`src/rtl/uart_tx_frame.sv`:
```
// Parametrised UART transmitter: valid/ready word input, LSB-first serial output,
// configurable width and stop bits. Define UART_TX_PARITY_EN to add a parity bit.
module uart_tx_frame #(
  parameter int DATA_BITS    = 8,
  parameter int CLKS_PER_BIT = 868,
  parameter int STOP_BITS    = 1,
  parameter int PARITY_ODD   = 0
) (
  input  logic                 i_clk,
  input  logic                 i_reset,
  input  logic                 i_valid,
  input  logic [DATA_BITS-1:0] i_data,
  output logic                 o_ready,
  output logic                 o_txd,
  output logic                 o_busy,
  output logic                 o_done
);

  localparam int BAUD_W = $clog2(CLKS_PER_BIT);
  localparam int BIT_W  = $clog2(DATA_BITS + 1);

  localparam logic [BAUD_W-1:0] BAUD_LAST = BAUD_W'(CLKS_PER_BIT - 1);
  localparam logic [BIT_W-1:0]  DATA_LAST = BIT_W'(DATA_BITS - 1);
  localparam logic [BIT_W-1:0]  STOP_LAST = BIT_W'(STOP_BITS - 1);

  typedef enum logic [2:0] {
    IDLE   = 3'd0,
    START  = 3'd1,
    DATA   = 3'd2,
`ifdef UART_TX_PARITY_EN
    PARITY = 3'd3,
`endif
    STOP   = 3'd4
  } state_e;

  state_e                state_q, state_d;
  logic [BAUD_W-1:0]     baud_q, baud_d;
  logic [BIT_W-1:0]      bit_q, bit_d;
  logic [DATA_BITS-1:0]  shift_q, shift_d;
  logic                  txd_q, txd_d;
  logic                  baudEnd;

`ifdef UART_TX_PARITY_EN
  localparam logic PARITY_SENSE = (PARITY_ODD != 0);
  logic parity_q, parity_d;
`else
  if (PARITY_ODD != 0) begin : gParityOddIgnored
  end
`endif

  assign baudEnd = (baud_q == BAUD_LAST);

  always_ff @(posedge i_clk or negedge i_reset) begin
    if (!i_reset) begin
      state_q  <= IDLE;
      baud_q   <= '0;
      bit_q    <= '0;
      shift_q  <= '0;
      txd_q    <= 1'b1;
`ifdef UART_TX_PARITY_EN
      parity_q <= 1'b0;
`endif
    end else begin
      state_q  <= state_d;
      baud_q   <= baud_d;
      bit_q    <= bit_d;
      shift_q  <= shift_d;
      txd_q    <= txd_d;
`ifdef UART_TX_PARITY_EN
      parity_q <= parity_d;
`endif
    end
  end

  // bit_q counts data bits in DATA and stop bits in STOP
  always_comb begin
    state_d  = state_q;
    baud_d   = baudEnd ? '0 : baud_q + 1'b1;
    bit_d    = bit_q;
    shift_d  = shift_q;
`ifdef UART_TX_PARITY_EN
    parity_d = parity_q;
`endif
    case (state_q)
      IDLE: begin
        baud_d = '0;
        bit_d  = '0;
        if (i_valid) begin
          state_d  = START;
          shift_d  = i_data;
`ifdef UART_TX_PARITY_EN
          parity_d = ^i_data;
`endif
        end
      end
      START: begin
        if (baudEnd) state_d = DATA;
      end
      DATA: begin
        if (baudEnd) begin
          shift_d = shift_q >> 1;
          if (bit_q == DATA_LAST) begin
            bit_d = '0;
`ifdef UART_TX_PARITY_EN
            state_d = PARITY;
`else
            state_d = STOP;
`endif
          end else begin
            bit_d = bit_q + 1'b1;
          end
        end
      end
`ifdef UART_TX_PARITY_EN
      PARITY: begin
        if (baudEnd) state_d = STOP;
      end
`endif
      STOP: begin
        if (baudEnd) begin
          if (bit_q == STOP_LAST) begin
            state_d = IDLE;
            bit_d   = '0;
          end else begin
            bit_d = bit_q + 1'b1;
          end
        end
      end
      default: state_d = IDLE;
    endcase
  end

  // The line level is computed from the next state so o_txd changes on the same edge as the state
  always_comb begin
    txd_d   = 1'b1;
    o_ready = (state_q == IDLE);
    o_busy  = (state_q != IDLE);
    o_done  = (state_q == STOP) && baudEnd && (bit_q == STOP_LAST);
    case (state_d)
      START:  txd_d = 1'b0;
      DATA:   txd_d = shift_d[0];
`ifdef UART_TX_PARITY_EN
      PARITY: txd_d = parity_q ^ PARITY_SENSE;
`endif
      default: txd_d = 1'b1;
    endcase
  end

  assign o_txd = txd_q;

endmodule

```
`config.mk`:
```
export PLATFORM = asap7
export DESIGN_NAME = uart_tx_frame
export DESIGN_NICKNAME = d
export VERILOG_FILES = /design/src/rtl/uart_tx_frame.sv
export SDC_FILE = /design/constraint.sdc
export NUM_CORES = 1
export LEC_CHECK = 0
export BUFFER_PORTS_ARGS = -buffer_cell BUFx2_ASAP7_75t_R
export CAP_MARGIN = 20
export CORE_AREA = 2 2 9.4 9.6
export CORNER = TC
export CTS_CLUSTER_DIAMETER = 50
export DETAILED_ROUTE_END_ITERATION = 7
export DIE_AREA = 0 0 11.4 11.6
export GPL_TIMING_DRIVEN = 0
export REMOVE_ABC_BUFFERS = 1
export SLEW_MARGIN = 40
export SYNTH_ARGS = -nofsm -noshare
export SYNTH_HDL_FRONTEND = slang
export SYNTH_SLANG_ARGS = --single-unit
export TNS_END_PERCENT = 10
```
`constraint.sdc`:
```
# times in ps, capacitances in fF
create_clock -name i_clk -period 660 [get_ports i_clk]
set_clock_uncertainty 10 [all_clocks]
set_input_delay 0 -clock i_clk [delete_from_list [all_inputs] [get_ports i_clk]]
set_output_delay 0 -clock i_clk [all_outputs]
set_load 1 [all_outputs]
```
# After elaboration in Yosys (flattened, before gate mapping)
# Cells that the tools add are included.
word_totals:
  out_inout_bits: 4
  romBits: 0
  mem_bits_rw: 0
  mem_count: 0
  latchBits: 0
  regBits: 26
  in_bits: 11
op_classes:
  n_reduce_logical: 9
  shifts: 0
  n_eq_ne: 10
  mux: 18
  add_sub_neg: 2
  magnitude_cmp: 0
  n_bitwise: 0
  div_mod_pow: 0
  multipliers: 0
ops:
  columns: ["operator", "n"]
  rows:
  - ["10-bit 2-to-1 mux", 2]
  - ["3-bit 2-to-1 mux", 6]
  - ["4-bit 2-to-1 mux", 4]
  - ["8-bit 2-to-1 mux", 2]
  - ["8-bit one-hot mux with 2 select lines", 1]
  - ["3-bit one-hot mux with 4 select lines", 1]
  - ["4-bit one-hot mux with 3 select lines", 1]
  - ["10-bit by 1-bit adder with 10-bit output, second input constant", 1]
  - ["10-bit equality test, second input constant", 1]
  - ["3-bit by 1-bit equality test with 1-bit output, second input constant", 2]
  - ["3-bit by 2-bit equality test with 1-bit output, second input constant", 2]
  - ["2-bit != test, second input constant", 3]
  - ["3-bit AND reduction", 2]
  - ["3-bit nonzero test", 2]
  - ["4-bit by 1-bit adder with 4-bit output, second input constant", 1]
  - ["4-bit by 3-bit equality test with 1-bit output, second input constant", 1]
  - ["4-bit logical NOT", 1]
  - ["3-bit equality test, second input constant", 1]
  - ["3-bit logical NOT", 1]
  - ["1-bit logical AND", 2]
  - ["1-bit one-hot mux with 2 select lines", 1]
  - ["2-bit nonzero test", 1]

# Depth between registers and ports, before layout
# Gate-level depths: netlist of the first run.
logic_depth:
  word_depth: 6
  ltp_mapped: 6
  ltp_nobuf: 5

# Worst setup path after synthesis of the first run
# OpenSTA, ideal clock, no wires.
synth_timing:
  kind: "register to register"
  start: "reg baud_q[0]"
  end: "reg baud_q[9]"
  path_slack_ps: 383.2
  arrival_time_ps: 248.3
  path_stages_with_launch: 6
  n_path_buf: 0
  synth_period_minus_slack_ps: 276.8
  path_cell_list: "DFFASRHQNx1 -> OR5x1 -> OR3x2 -> OR3x1 -> XNOR2x1 -> AND2x4"
synth_via:
  elab_chain_cells: 3
  word_cells_on_any_way: 4
synth_rtl:
  columns: ["item", "line", "text"]
  rows:
  - ["start, declared", "37", "logic [BAUD_W-1:0] baud_q, baud_d;"]
  - ["start signal, assigned", "65", "baud_q <= baud_d;"]
  - ["10-bit by 1-bit adder with 10-bit output or 10-bit equality test (tied branches)", "78, 51", null]
  - ["10-bit 2-to-1 mux (*)", "78", "baud_d = baudEnd ? '0 : baud_q + 1'b1;"]
  - ["10-bit 2-to-1 mux (*)", "84", "case (state_q)"]
  - ["via baud_d[9]", "37", null]
# The timed path passes the listed nets; every way through them passes the cells marked *.
# A chain may end at the register's enable or synchronous reset.

# Worst setup path after layout of the first run
layout_timing:
  start: "reg state_q[1]"
  end: "reg shift_q[2]"
layout_via:
  elab_chain_cells: 3
  word_cells_on_any_way: 7
layout_rtl:
  columns: ["item", "line", "text"]
  rows:
  - ["start, declared", "36", "state_e state_q, state_d;"]
  - ["start signal, assigned", "64", "state_q <= state_d;"]
  - ["3-bit by 2-bit equality test with 1-bit output or 3-bit logical NOT (tied branches)", "84", null]
  - ["2-bit != test (no line) or 2-bit nonzero test (tied branches)", null, null]
  - ["3-bit AND reduction (no line)", null, null]
  - ["end signal, assigned", "67", "shift_q <= shift_d;"]
  - ["end, declared", "39", "logic [DATA_BITS-1:0] shift_q, shift_d;"]
# Parallel ways exist; a longest one is shown, timed or not.

==> reports/metrics.cfg, run 1 <==
[drt]
wl_m4_um=24
routed_wl_um=408
avgRoutedWirePerCell_um=1.51
drc=0
ant_nets=0
dr.max_layer_used=M5
wl_m3_um=201
via_per_inst=5.91
drt_iter0_drc=34
m2_length_um=171
dr.pass1.iters=4
vias=1601

[floorplanning]
fp.dieArea_um2=132
core_area_um2=53.5
die_x_um=11.4
fp.dieH_um=11.6
rows=27
io_pins=15
initial_core_util=0.396

[final_layout]
fin_nets=229
antennaDiodeCount=0
synthToLayoutAreaGrowth_pct=27.0
utilization=0.503
drive_gt1_frac=0.341

[clock_network]
insertion_delay_ps=52
cts_resized=0
clock_path_buffers=2
cts_setup_buffers=0
cts_root_buf=BUFx2
h-tree-depth=1
cts_buffers=3
tritoncts=built
clock_sinks=26
hold_buffers=27
clk_pin_slew_ps=47

[timing]
slew_headroom=0.634
min_period_ps=300
whs_ps=4.30
finalSetupTns_ps=0
fmax_mhz=3330
setup_slack_ps=360
worst-slew-pin-transition_ps=117
hold_viol_final=0
setup_viol=0
grt_setup_unrepaired=false
post-route-period-util=0.455
drv_slew=0

[synthesis]
synth_seq_area_share=0.465
avgSynthCellArea_um2=0.141
syn-cell-area_um2=21.2
yosysWarnings=1
synthCells=150
synth_seq_cells=26
yosys.cell_types.count=28

[placement]
place_congestion=0.577
pre_cts_slack_ps=373
dp_hpwl_um=298
io_buffers=14

[power]
peakVddDrop_mv=1.18
p_leak_nw=18.6
seq_power_share=0.498
power_frac_clock=0.181
p_int_uw=71.3
switching_share=0.347
powerDensity_nw_per_um2=4060
pwr-share-comb=0.321
switchingPower_uw=38.0

[setup_path]
critPathMaxFanout=7
crit_arrival_ps=348
required_ps=708
cp-end-kind=register
start_kind=register
path_class=reg2reg

[grt]
grt_max_degree=27
grt_pass1_wl_um=712
grt_pass1_vias=1552
grt_use_total=0.0390
overflow=0

[run_status]
status=complete, no violations

[hold_path]
hold_path_class=in2reg

[job]
max-cap-violations=0

## stage by stage
stage               cells  power, mW  cell area [um2]
floorplan             172     0.0787             22.1
global route          271      0.113             26.9
detailed placement    240     0.0846             24.7
CTS                   271      0.109             26.9
finish                271      0.109             26.9
global placement      240     0.0836             24.7
## cells in the mapped netlist
cell type,instances,area [um2]
AOI22x1,1,0.146
INVx1,21,0.919
BUFx2,3,0.219
OR4x1,5,0.510
OA21x2,1,0.102
XOR2x2,2,0.321
OAI22x1,1,0.146
AO32x1,5,0.583
OR2x2,5,0.437
NAND2x1,13,1.14
TIEHIx1,1,0.0437
AO221x1,7,1.02
OR5x1,1,0.117
AND3x1,12,1.05
DFFASRHQNx1,26,9.86
AOI21x1,2,0.233
XNOR2x1,1,0.175
OA211x2,1,0.117
OR3x1,8,0.700
NOR2x1,6,0.525
AND2x4,1,0.146
OR3x2,1,0.102
OAI21x1,3,0.350
AND4x1,2,0.204
NOR3x1,1,0.160
AND2x2,16,1.40
OA22x2,2,0.292
AO21x1,2,0.175
## path summary, 6_finish.rpt
path / slack (ps) / depth (start not counted) / to / start
worst max-delay path: 360 / 6 / shift_q[2] / state_q[1]
worst min-delay path: 4 / 5 / shift_q[7] / i_data[7]
worst max register to register: 360 / 6 / shift_q[2] / state_q[1]
worst min register to register: 60 / 1 / bit_q[0] / bit_q[0]
max in group asynchronous: 568 / 5 / o_txd / i_reset
min in group asynchronous: 11 / 5 / shift_q[6] / i_reset
## final cells by class
class,instances,area [um2]
Fill cell,283,26.6
Inverter,21,0.919
Multi-Input combinational cell,99,10.1
Sequential cell,26,9.86
Tap cell,54,1.57
Clock buffer,3,0.219
Timing Repair Buffer,41,2.99
Tie cell,26,1.14
Clock inverter,1,0.0729
## registers in the layout, indices dropped and copies added, names as in the netlist
register,flops
state_q,3
baud_q,10
shift_q,8
o_txd,1
bit_q,4
## routing by layer
metal,vias to the layer above,GRT usage
M5,0,0.0101
M4,10,0.00792
M7,-,0
M1,624,-
M2,903,0.0929
M6,0,0
M3,64,0.0772
## critical path, stage by stage (launching register included)
cell and delay [ps]:
DFFASRHQNx1 92, INVx1 37, AND2x2 33, AND3x1 43, NOR2x1 32, AO221x1 38, BUFx2 20
## kinds of logic (layout without fill, tap and decap cells)
kind of cell           after synthesis  count (layout)  synth area share
AO/OA/AOI/OAI                       25              25             0.149
XOR/XNOR                             3               3            0.0234
buffers and inverters               24              66            0.0537
flip-flops                          26              26             0.465
other                                1              26           0.00206
AND/OR/NAND/NOR                     71              71             0.306
## power groups by stage
stage / logic, mW / clock network (mW) / registers (mW)
floorplan: 0.0243 / 0 / 0.0544
global placement: 0.0282 / 0 / 0.0554
detailed placement: 0.0289 / 0 / 0.0557
CTS: 0.0348 / 0.0203 / 0.0543
global route: 0.0366 / 0.0217 / 0.0550
finish: 0.0350 / 0.0198 / 0.0544
## cells in the final DEF (no fill, tap or decap), types with 3 or more instances in the layout
cell,n
AND2x2,16
AND3x1,12
AO221x1,7
AO32x1,5
BUFx2,44
DFFASRHQNx1,26
INVx1,21
NAND2x1,13
NOR2x1,6
OAI21x1,3
OR2x2,5
OR3x1,8
OR4x1,5
TIEHIx1,26
Power figures use the tool's default switching activity.
==> run 2, diff against run 1 <==
Clock period 660 ps to 280 ps, I/O delays scaled along.
==> run 2 against run 1 <==
Effect of this change:
- fmax rose by 8.5%
- sequential power increased by 130%
- die area unchanged
- clock power rose by 140%
- non-clock buffer count is 9 higher
- flip-flop and latch count unchanged
- total power rose by 140%
- setup slack got worse by 360 ps
==> reports/metrics.cfg, run 2 (synthesis results as in run 1) <==
[run_status]
status=complete, no violations

[floorplanning]
die_x_um=11.4  ; unchanged
initial_core_util=0.396  ; unchanged
fp.dieH_um=11.6  ; unchanged
rows=27  ; unchanged
core_area_um2=53.5  ; unchanged
fp.dieArea_um2=132  ; unchanged
io_pins=15  ; unchanged

[clock_network]
insertion_delay_ps=51  ; about the same
cts_root_buf=BUFx2
clock_path_buffers=2  ; unchanged
tritoncts=built
clk_pin_slew_ps=46  ; about the same
cts_buffers=3  ; unchanged
h-tree-depth=1  ; unchanged
clock_sinks=26  ; unchanged

[setup_path]
worstSetupPathDepth=5  ; -1
critPathMaxStageDelay_ps=80  ; -12 ps
start_kind=register
cp-startpoint=baud_q[1]
cp-endpoint=o_txd
r2r_end=o_txd
r2r_slack_ps=3  ; -356 ps
path_class=reg2reg
required_ps=302  ; -406 ps
cp-end-kind=register
path_cells=OR2x2 > OR3x1 > OR4x1 > OA211x2 > OAI22x1
critPathMaxFanout=4  ; -3
ff2ff_path_depth=5  ; -1
critPathSlowestCell=DFFASRHQNx1
r2r_start=baud_q[1]
cpLargestDelayFamily=simple AND/OR/NAND/NOR gates
cp.buffers_inverters=0  ; -2
crit_arrival_ps=298  ; -50 ps

[power]
p_int_uw=168  ; +140%
powerDensity_nw_per_um2=9230  ; +130%
switchingPower_uw=89.0  ; +130%
peakVddDrop_mv=2.88  ; +140%
p_leak_nw=20.6  ; +10%
seq_power_share=0.487  ; -0.011
pwr-share-comb=0.332  ; +0.011
power_frac_clock=0.181  ; about the same
switching_share=0.346  ; -0.00145
power_uw=257  ; +140%

[timing]
setup_viol=0  ; unchanged
min_period_ps=277  ; -23.6 ps
drv_slew=0  ; unchanged
post-route-period-util=0.988  ; +0.533
setup_slack_ps=3.43  ; -356 ps
grt_setup_unrepaired=true
slew_headroom=0.634  ; about the same
whs_ps=5.49  ; +1.19 ps
fmax_mhz=3620  ; +8.5%
finalSetupTns_ps=0  ; unchanged
worst-slew-pin-transition_ps=117  ; +0.0380 ps
hold_viol_final=0  ; unchanged

[placement]
dp_hpwl_um=298  ; unchanged
pre_cts_slack_ps=-7.14  ; -380 ps
place_congestion=0.577  ; unchanged
io_buffers=14  ; unchanged

[grt]
grt_use_total=0.0396  ; +0.000672
grt_max_degree=27  ; unchanged
grt_pass1_vias=1601  ; +3.2%
grt_pass1_wl_um=727  ; +2.1%
overflow=0  ; unchanged

[final_layout]
antennaDiodeCount=0  ; unchanged
largest_reg_flops=10  ; unchanged
fin_nets=238  ; +3.9%
utilization=0.520  ; +0.0174
final_common_cell=BUFx2
largest-register=baud_q
fill_cells=290  ; +2.5%
register_area_um2=9.86  ; unchanged
synthToLayoutAreaGrowth_pct=31.5
drive_gt1_frac=0.376  ; +0.0351
multiInputGateArea_um2=10.3  ; +1.4%
reg_top3=baud_q: 10 flops, shift_q: 8 flops, bit_q: 4 flops
layout_common_cells=BUFx2, DFFASRHQNx1, TIEHIx1

[drt]
routed_wl_um=423  ; +3.7%
drc=0  ; unchanged
drt_iter0_drc=29  ; -15%
via_per_inst=5.96  ; +0.96%
ant_nets=0  ; unchanged
vias=1670  ; +4.3%
avgRoutedWirePerCell_um=1.51  ; +0.34%
dr.pass1.iters=2  ; -2

[hold_path]
hold_path_class=in2reg

[job]
max-cap-violations=0  ; unchanged

## run 2: cell count changes in the layout (fill, tap and decap cells not counted)
| cell | delta |
|---|---|
| AND2x2 | -2 |
| AND2x4 | +2 |
| AND3x1 | -1 |
| AND3x2 | +1 |
| AND4x1 | -1 |
| AND4x2 | +1 |
| BUFx3 | +9 |
## run 2: what timing repair did
item / CTS / global route
pin swaps: 2 / 0
setup buffers: 6 / 3
endpoints found under the hold margin: 34 / 0
setup endpoints to repair: 9 / 10
hold buffers: 27 / 0
gates resized for setup: 2 / 2
## run 2: worst min-delay path by stage
stage | cells after the start | startpoint | slack [ps] | to
after CTS | 5 | i_data[7] | 2 | shift_q[7]
after floorplan | 0 | i_reset | -37 | o_txd
after global routing | 5 | i_data[7] | 2 | shift_q[7]
after global placement | 1 | i_reset | 13 | shift_q[5]
after detailed placement | 1 | i_reset | 14 | shift_q[5]
final | 5 | i_data[7] | 5 | shift_q[7]
## run 2: worst register-to-register path, stage by stage, from the launching register on
cell	delay, ps
DFFASRHQNx1	80
OR2x2	36
OR3x1	39
OR4x1	39
OA211x2	39
OAI22x1	14
## run 2: power by group through the flow
stage	clock, mW	combinational [mW]	sequential (mW)
floorplan	0	0.0572	0.128
global route	0.0511	0.0892	0.126
global placement	0	0.0665	0.131
finish	0.0466	0.0854	0.125
detailed placement	0	0.0682	0.131
CTS	0.0479	0.0852	0.125
## run 2: routing by layer
metal	vias to the layer above	global-route usage	wire length, um
M1	642	-	-
M2	927	0.0905	169
M3	88	0.0831	216
M4	13	0.00822	28
M5	0	0.00859	8
M6	0	0	0
M7	-	0	0
## run 2: final cells by class
cell class / instances / area share
Multi-Input combinational cell: 99 / 0.370
Sequential cell: 26 / 0.354
Timing Repair Buffer: 50 / 0.136
Tap cell: 54 / 0.0565
Tie cell: 26 / 0.0408
Inverter: 21 / 0.0330
Clock buffer: 3 / 0.00785
Clock inverter: 1 / 0.00262
## run 2: metrics by stage
stage,std cells,cell area [um2]
after floorplan,172,22.1
after global placement,240,24.7
after detailed placement,240,24.7
after CTS,277,27.6
after global routing,280,27.8
final,280,27.8
==> run 3, diff against run 2 <==
Settings changed: CORE_AREA 2 2 9.4 9.6 to 2 2 8.7 10.5, DIE_AREA 0 0 11.4 11.6 to 0 0 10.7 12.5, SKIP_CTS_REPAIR_TIMING set to 1.
Clock period 280 ps to 230 ps, I/O delays scaled along.
==> run 3 against run 2 <==
Effect of this change:
- the flow now finishes with violations (negative setup slack)
- core utilization up 1.3 points
- critical path depth unchanged
- worst hold slack lost 3.4 ps
- first-iteration DRC count up 79%
- cell count grew 4.3%
- largest cell class unchanged
==> reports/metrics.cfg, run 3 (synthesis results as in run 1) <==
[timing]
min_period_ps=287  ; +10.2 ps
hold_viol_final=0  ; unchanged
whs_ps=2.12  ; -3.37 ps
drv_slew=0  ; unchanged
fmax_mhz=3490  ; -3.6%
setup_slack_ps=-56.8  ; -60.2 ps
worst-slew-pin-transition_ps=117  ; -0.514 ps
slew_headroom=0.635  ; +0.00160
grt_setup_unrepaired=true
setup_viol=24  ; +24
post-route-period-util=1.25  ; +0.259

[hold_path]
hold_path_class=in2reg

[setup_path]
cpLargestDelayFamily=simple AND/OR/NAND/NOR gates
cp-end-kind=register
required_ps=258  ; -44 ps
path_class=reg2reg
cp.buffers_inverters=0  ; unchanged
critPathSlowestCell=DFFASRHQNx1
critPathMaxFanout=4  ; unchanged
path_cells=OR5x1 > OR3x2 > OR3x1 > XNOR2x1 > AND2x4
start_kind=register
critPathMaxStageDelay_ps=78  ; -2 ps
crit_arrival_ps=315  ; +17 ps

[final_layout]
reg_top3=baud_q: 10 flops, shift_q: 8 flops, bit_q: 4 flops
fin_nets=244  ; +2.5%
utilization=0.533  ; +0.0132
final_common_cell=BUFx2
largest_reg_flops=10  ; unchanged
layout_common_cells=BUFx2, DFFASRHQNx1, TIEHIx1
antennaDiodeCount=0  ; unchanged
fill_cells=303  ; +4.5%
synthToLayoutAreaGrowth_pct=35.4
register_area_um2=9.86  ; unchanged
largest-register=baud_q
multiInputGateArea_um2=10.4  ; +0.99%
drive_gt1_frac=0.405  ; +0.0291

[drt]
avgRoutedWirePerCell_um=1.49  ; -1.6%
drc=0  ; unchanged
drt_iter0_drc=52  ; +79%
vias=1650  ; -1.2%
via_per_inst=5.65  ; -5.3%
wl_m4_um=26  ; -7.1%
wl_m3_um=230  ; +6.5%
m2_length_um=157  ; -7.1%
dr.pass1.iters=3  ; +1
routed_wl_um=434  ; +2.6%
ant_nets=0  ; unchanged

[clock_network]
cts_root_buf=BUFx2
clock_sinks=26  ; unchanged
tritoncts=built
h-tree-depth=1  ; unchanged
cts_buffers=3  ; unchanged
clk_pin_slew_ps=50  ; +4 ps
clock_path_buffers=2  ; unchanged
insertion_delay_ps=54  ; +3 ps

[floorplanning]
rows=30  ; +11%
die_x_um=10.7  ; -6.1%
fp.dieH_um=12.5  ; +7.8%
initial_core_util=0.394  ; -0.00193
io_pins=15  ; unchanged
fp.dieArea_um2=134  ; +1.1%
core_area_um2=53.8  ; +0.49%

[power]
powerDensity_nw_per_um2=11500  ; +24%
switchingPower_uw=112  ; +26%
peakVddDrop_mv=3.12  ; +8.3%
switching_share=0.341  ; -0.00461
power_frac_clock=0.177  ; -0.004
seq_power_share=0.463  ; -0.024
pwr-share-comb=0.361  ; +0.029
p_leak_nw=21.6  ; +4.9%
p_int_uw=217  ; +29%

[grt]
overflow=0  ; unchanged
grt_max_degree=27  ; unchanged
grt_use_total=0.0365  ; -0.00315
grt_pass1_wl_um=627  ; -14%
grt_pass1_vias=1387  ; -13%

[placement]
dp_hpwl_um=303  ; +1.7%
place_congestion=0.518  ; -10%
io_buffers=14  ; unchanged

[run_status]
status=finished with violations
failed_checks=negative setup slack

[job]
max-cap-violations=0  ; unchanged

-- run 3: power by group through the flow --
stage                     Sequential, mW  Clock [mW]  Combinational, mW
after floorplan                    0.156           0             0.0696
after global placement             0.160           0             0.0808
after detailed placement           0.160           0             0.0825
after CTS                          0.156      0.0594             0.0830
after global routing               0.154      0.0630              0.124
final                              0.152      0.0582              0.119
-- run 3: routing by layer --
metal | vias up | GRT usage | part of all wire
M1 | 654 | - | -
M2 | 924 | 0.0756 | 0.36
M3 | 62 | 0.0731 | 0.53
M4 | 10 | 0.0101 | 0.060
M5 | 0 | 0.0188 | 0.044
M6 | 0 | 0 | 0
M7 | - | 0 | 0
-- run 3: worst paths after layout --
kind	to	cells after the start	slack, ps	start
setup / recovery	baud_q[9]	5	-57	baud_q[1]
max in group asynchronous	o_txd	5	145	i_reset
setup reg to reg	baud_q[9]	5	-57	baud_q[1]
hold / removal	o_txd	6	2	i_data[0]
hold reg to reg	bit_q[0]	1	59	bit_q[0]
min in group asynchronous	shift_q[3]	5	8	i_reset
-- run 3: stage by stage --
step                      area [um2]  cells  total power, mW  setup WS, ps  setup TNS, ps
after global routing            28.7    292            0.341         -62.5           -835
final                           28.7    292            0.329         -56.8           -658
after floorplan                 22.1    172            0.226         -46.9           -386
after detailed placement        24.8    246            0.243         -57.6           -740
after CTS                       25.1    250            0.299         -68.6          -1005
after global placement          24.8    246            0.240         -55.7           -709
-- run 3: worst reg2reg max path: cells and delay by family (launching register included) --
| family | cells | stage delay [ps] |
|---|---|---|
| and+or+nand+nor | 4 | 167 |
| xor gates and xnor gates | 1 | 16 |
| DFF | 1 | 78 |
-- run 3: final cells by class --
| cell class | count | share of cell area |
|---|---|---|
| sequential | 26 | 0.343 |
| multi-input combinational | 99 | 0.362 |
| tap | 60 | 0.0610 |
| timing repair buffer | 56 | 0.150 |
| inverter | 21 | 0.0330 |
| clock inverter | 1 | 0.00254 |
| clock buffer | 3 | 0.00762 |
| tie | 26 | 0.0396 |
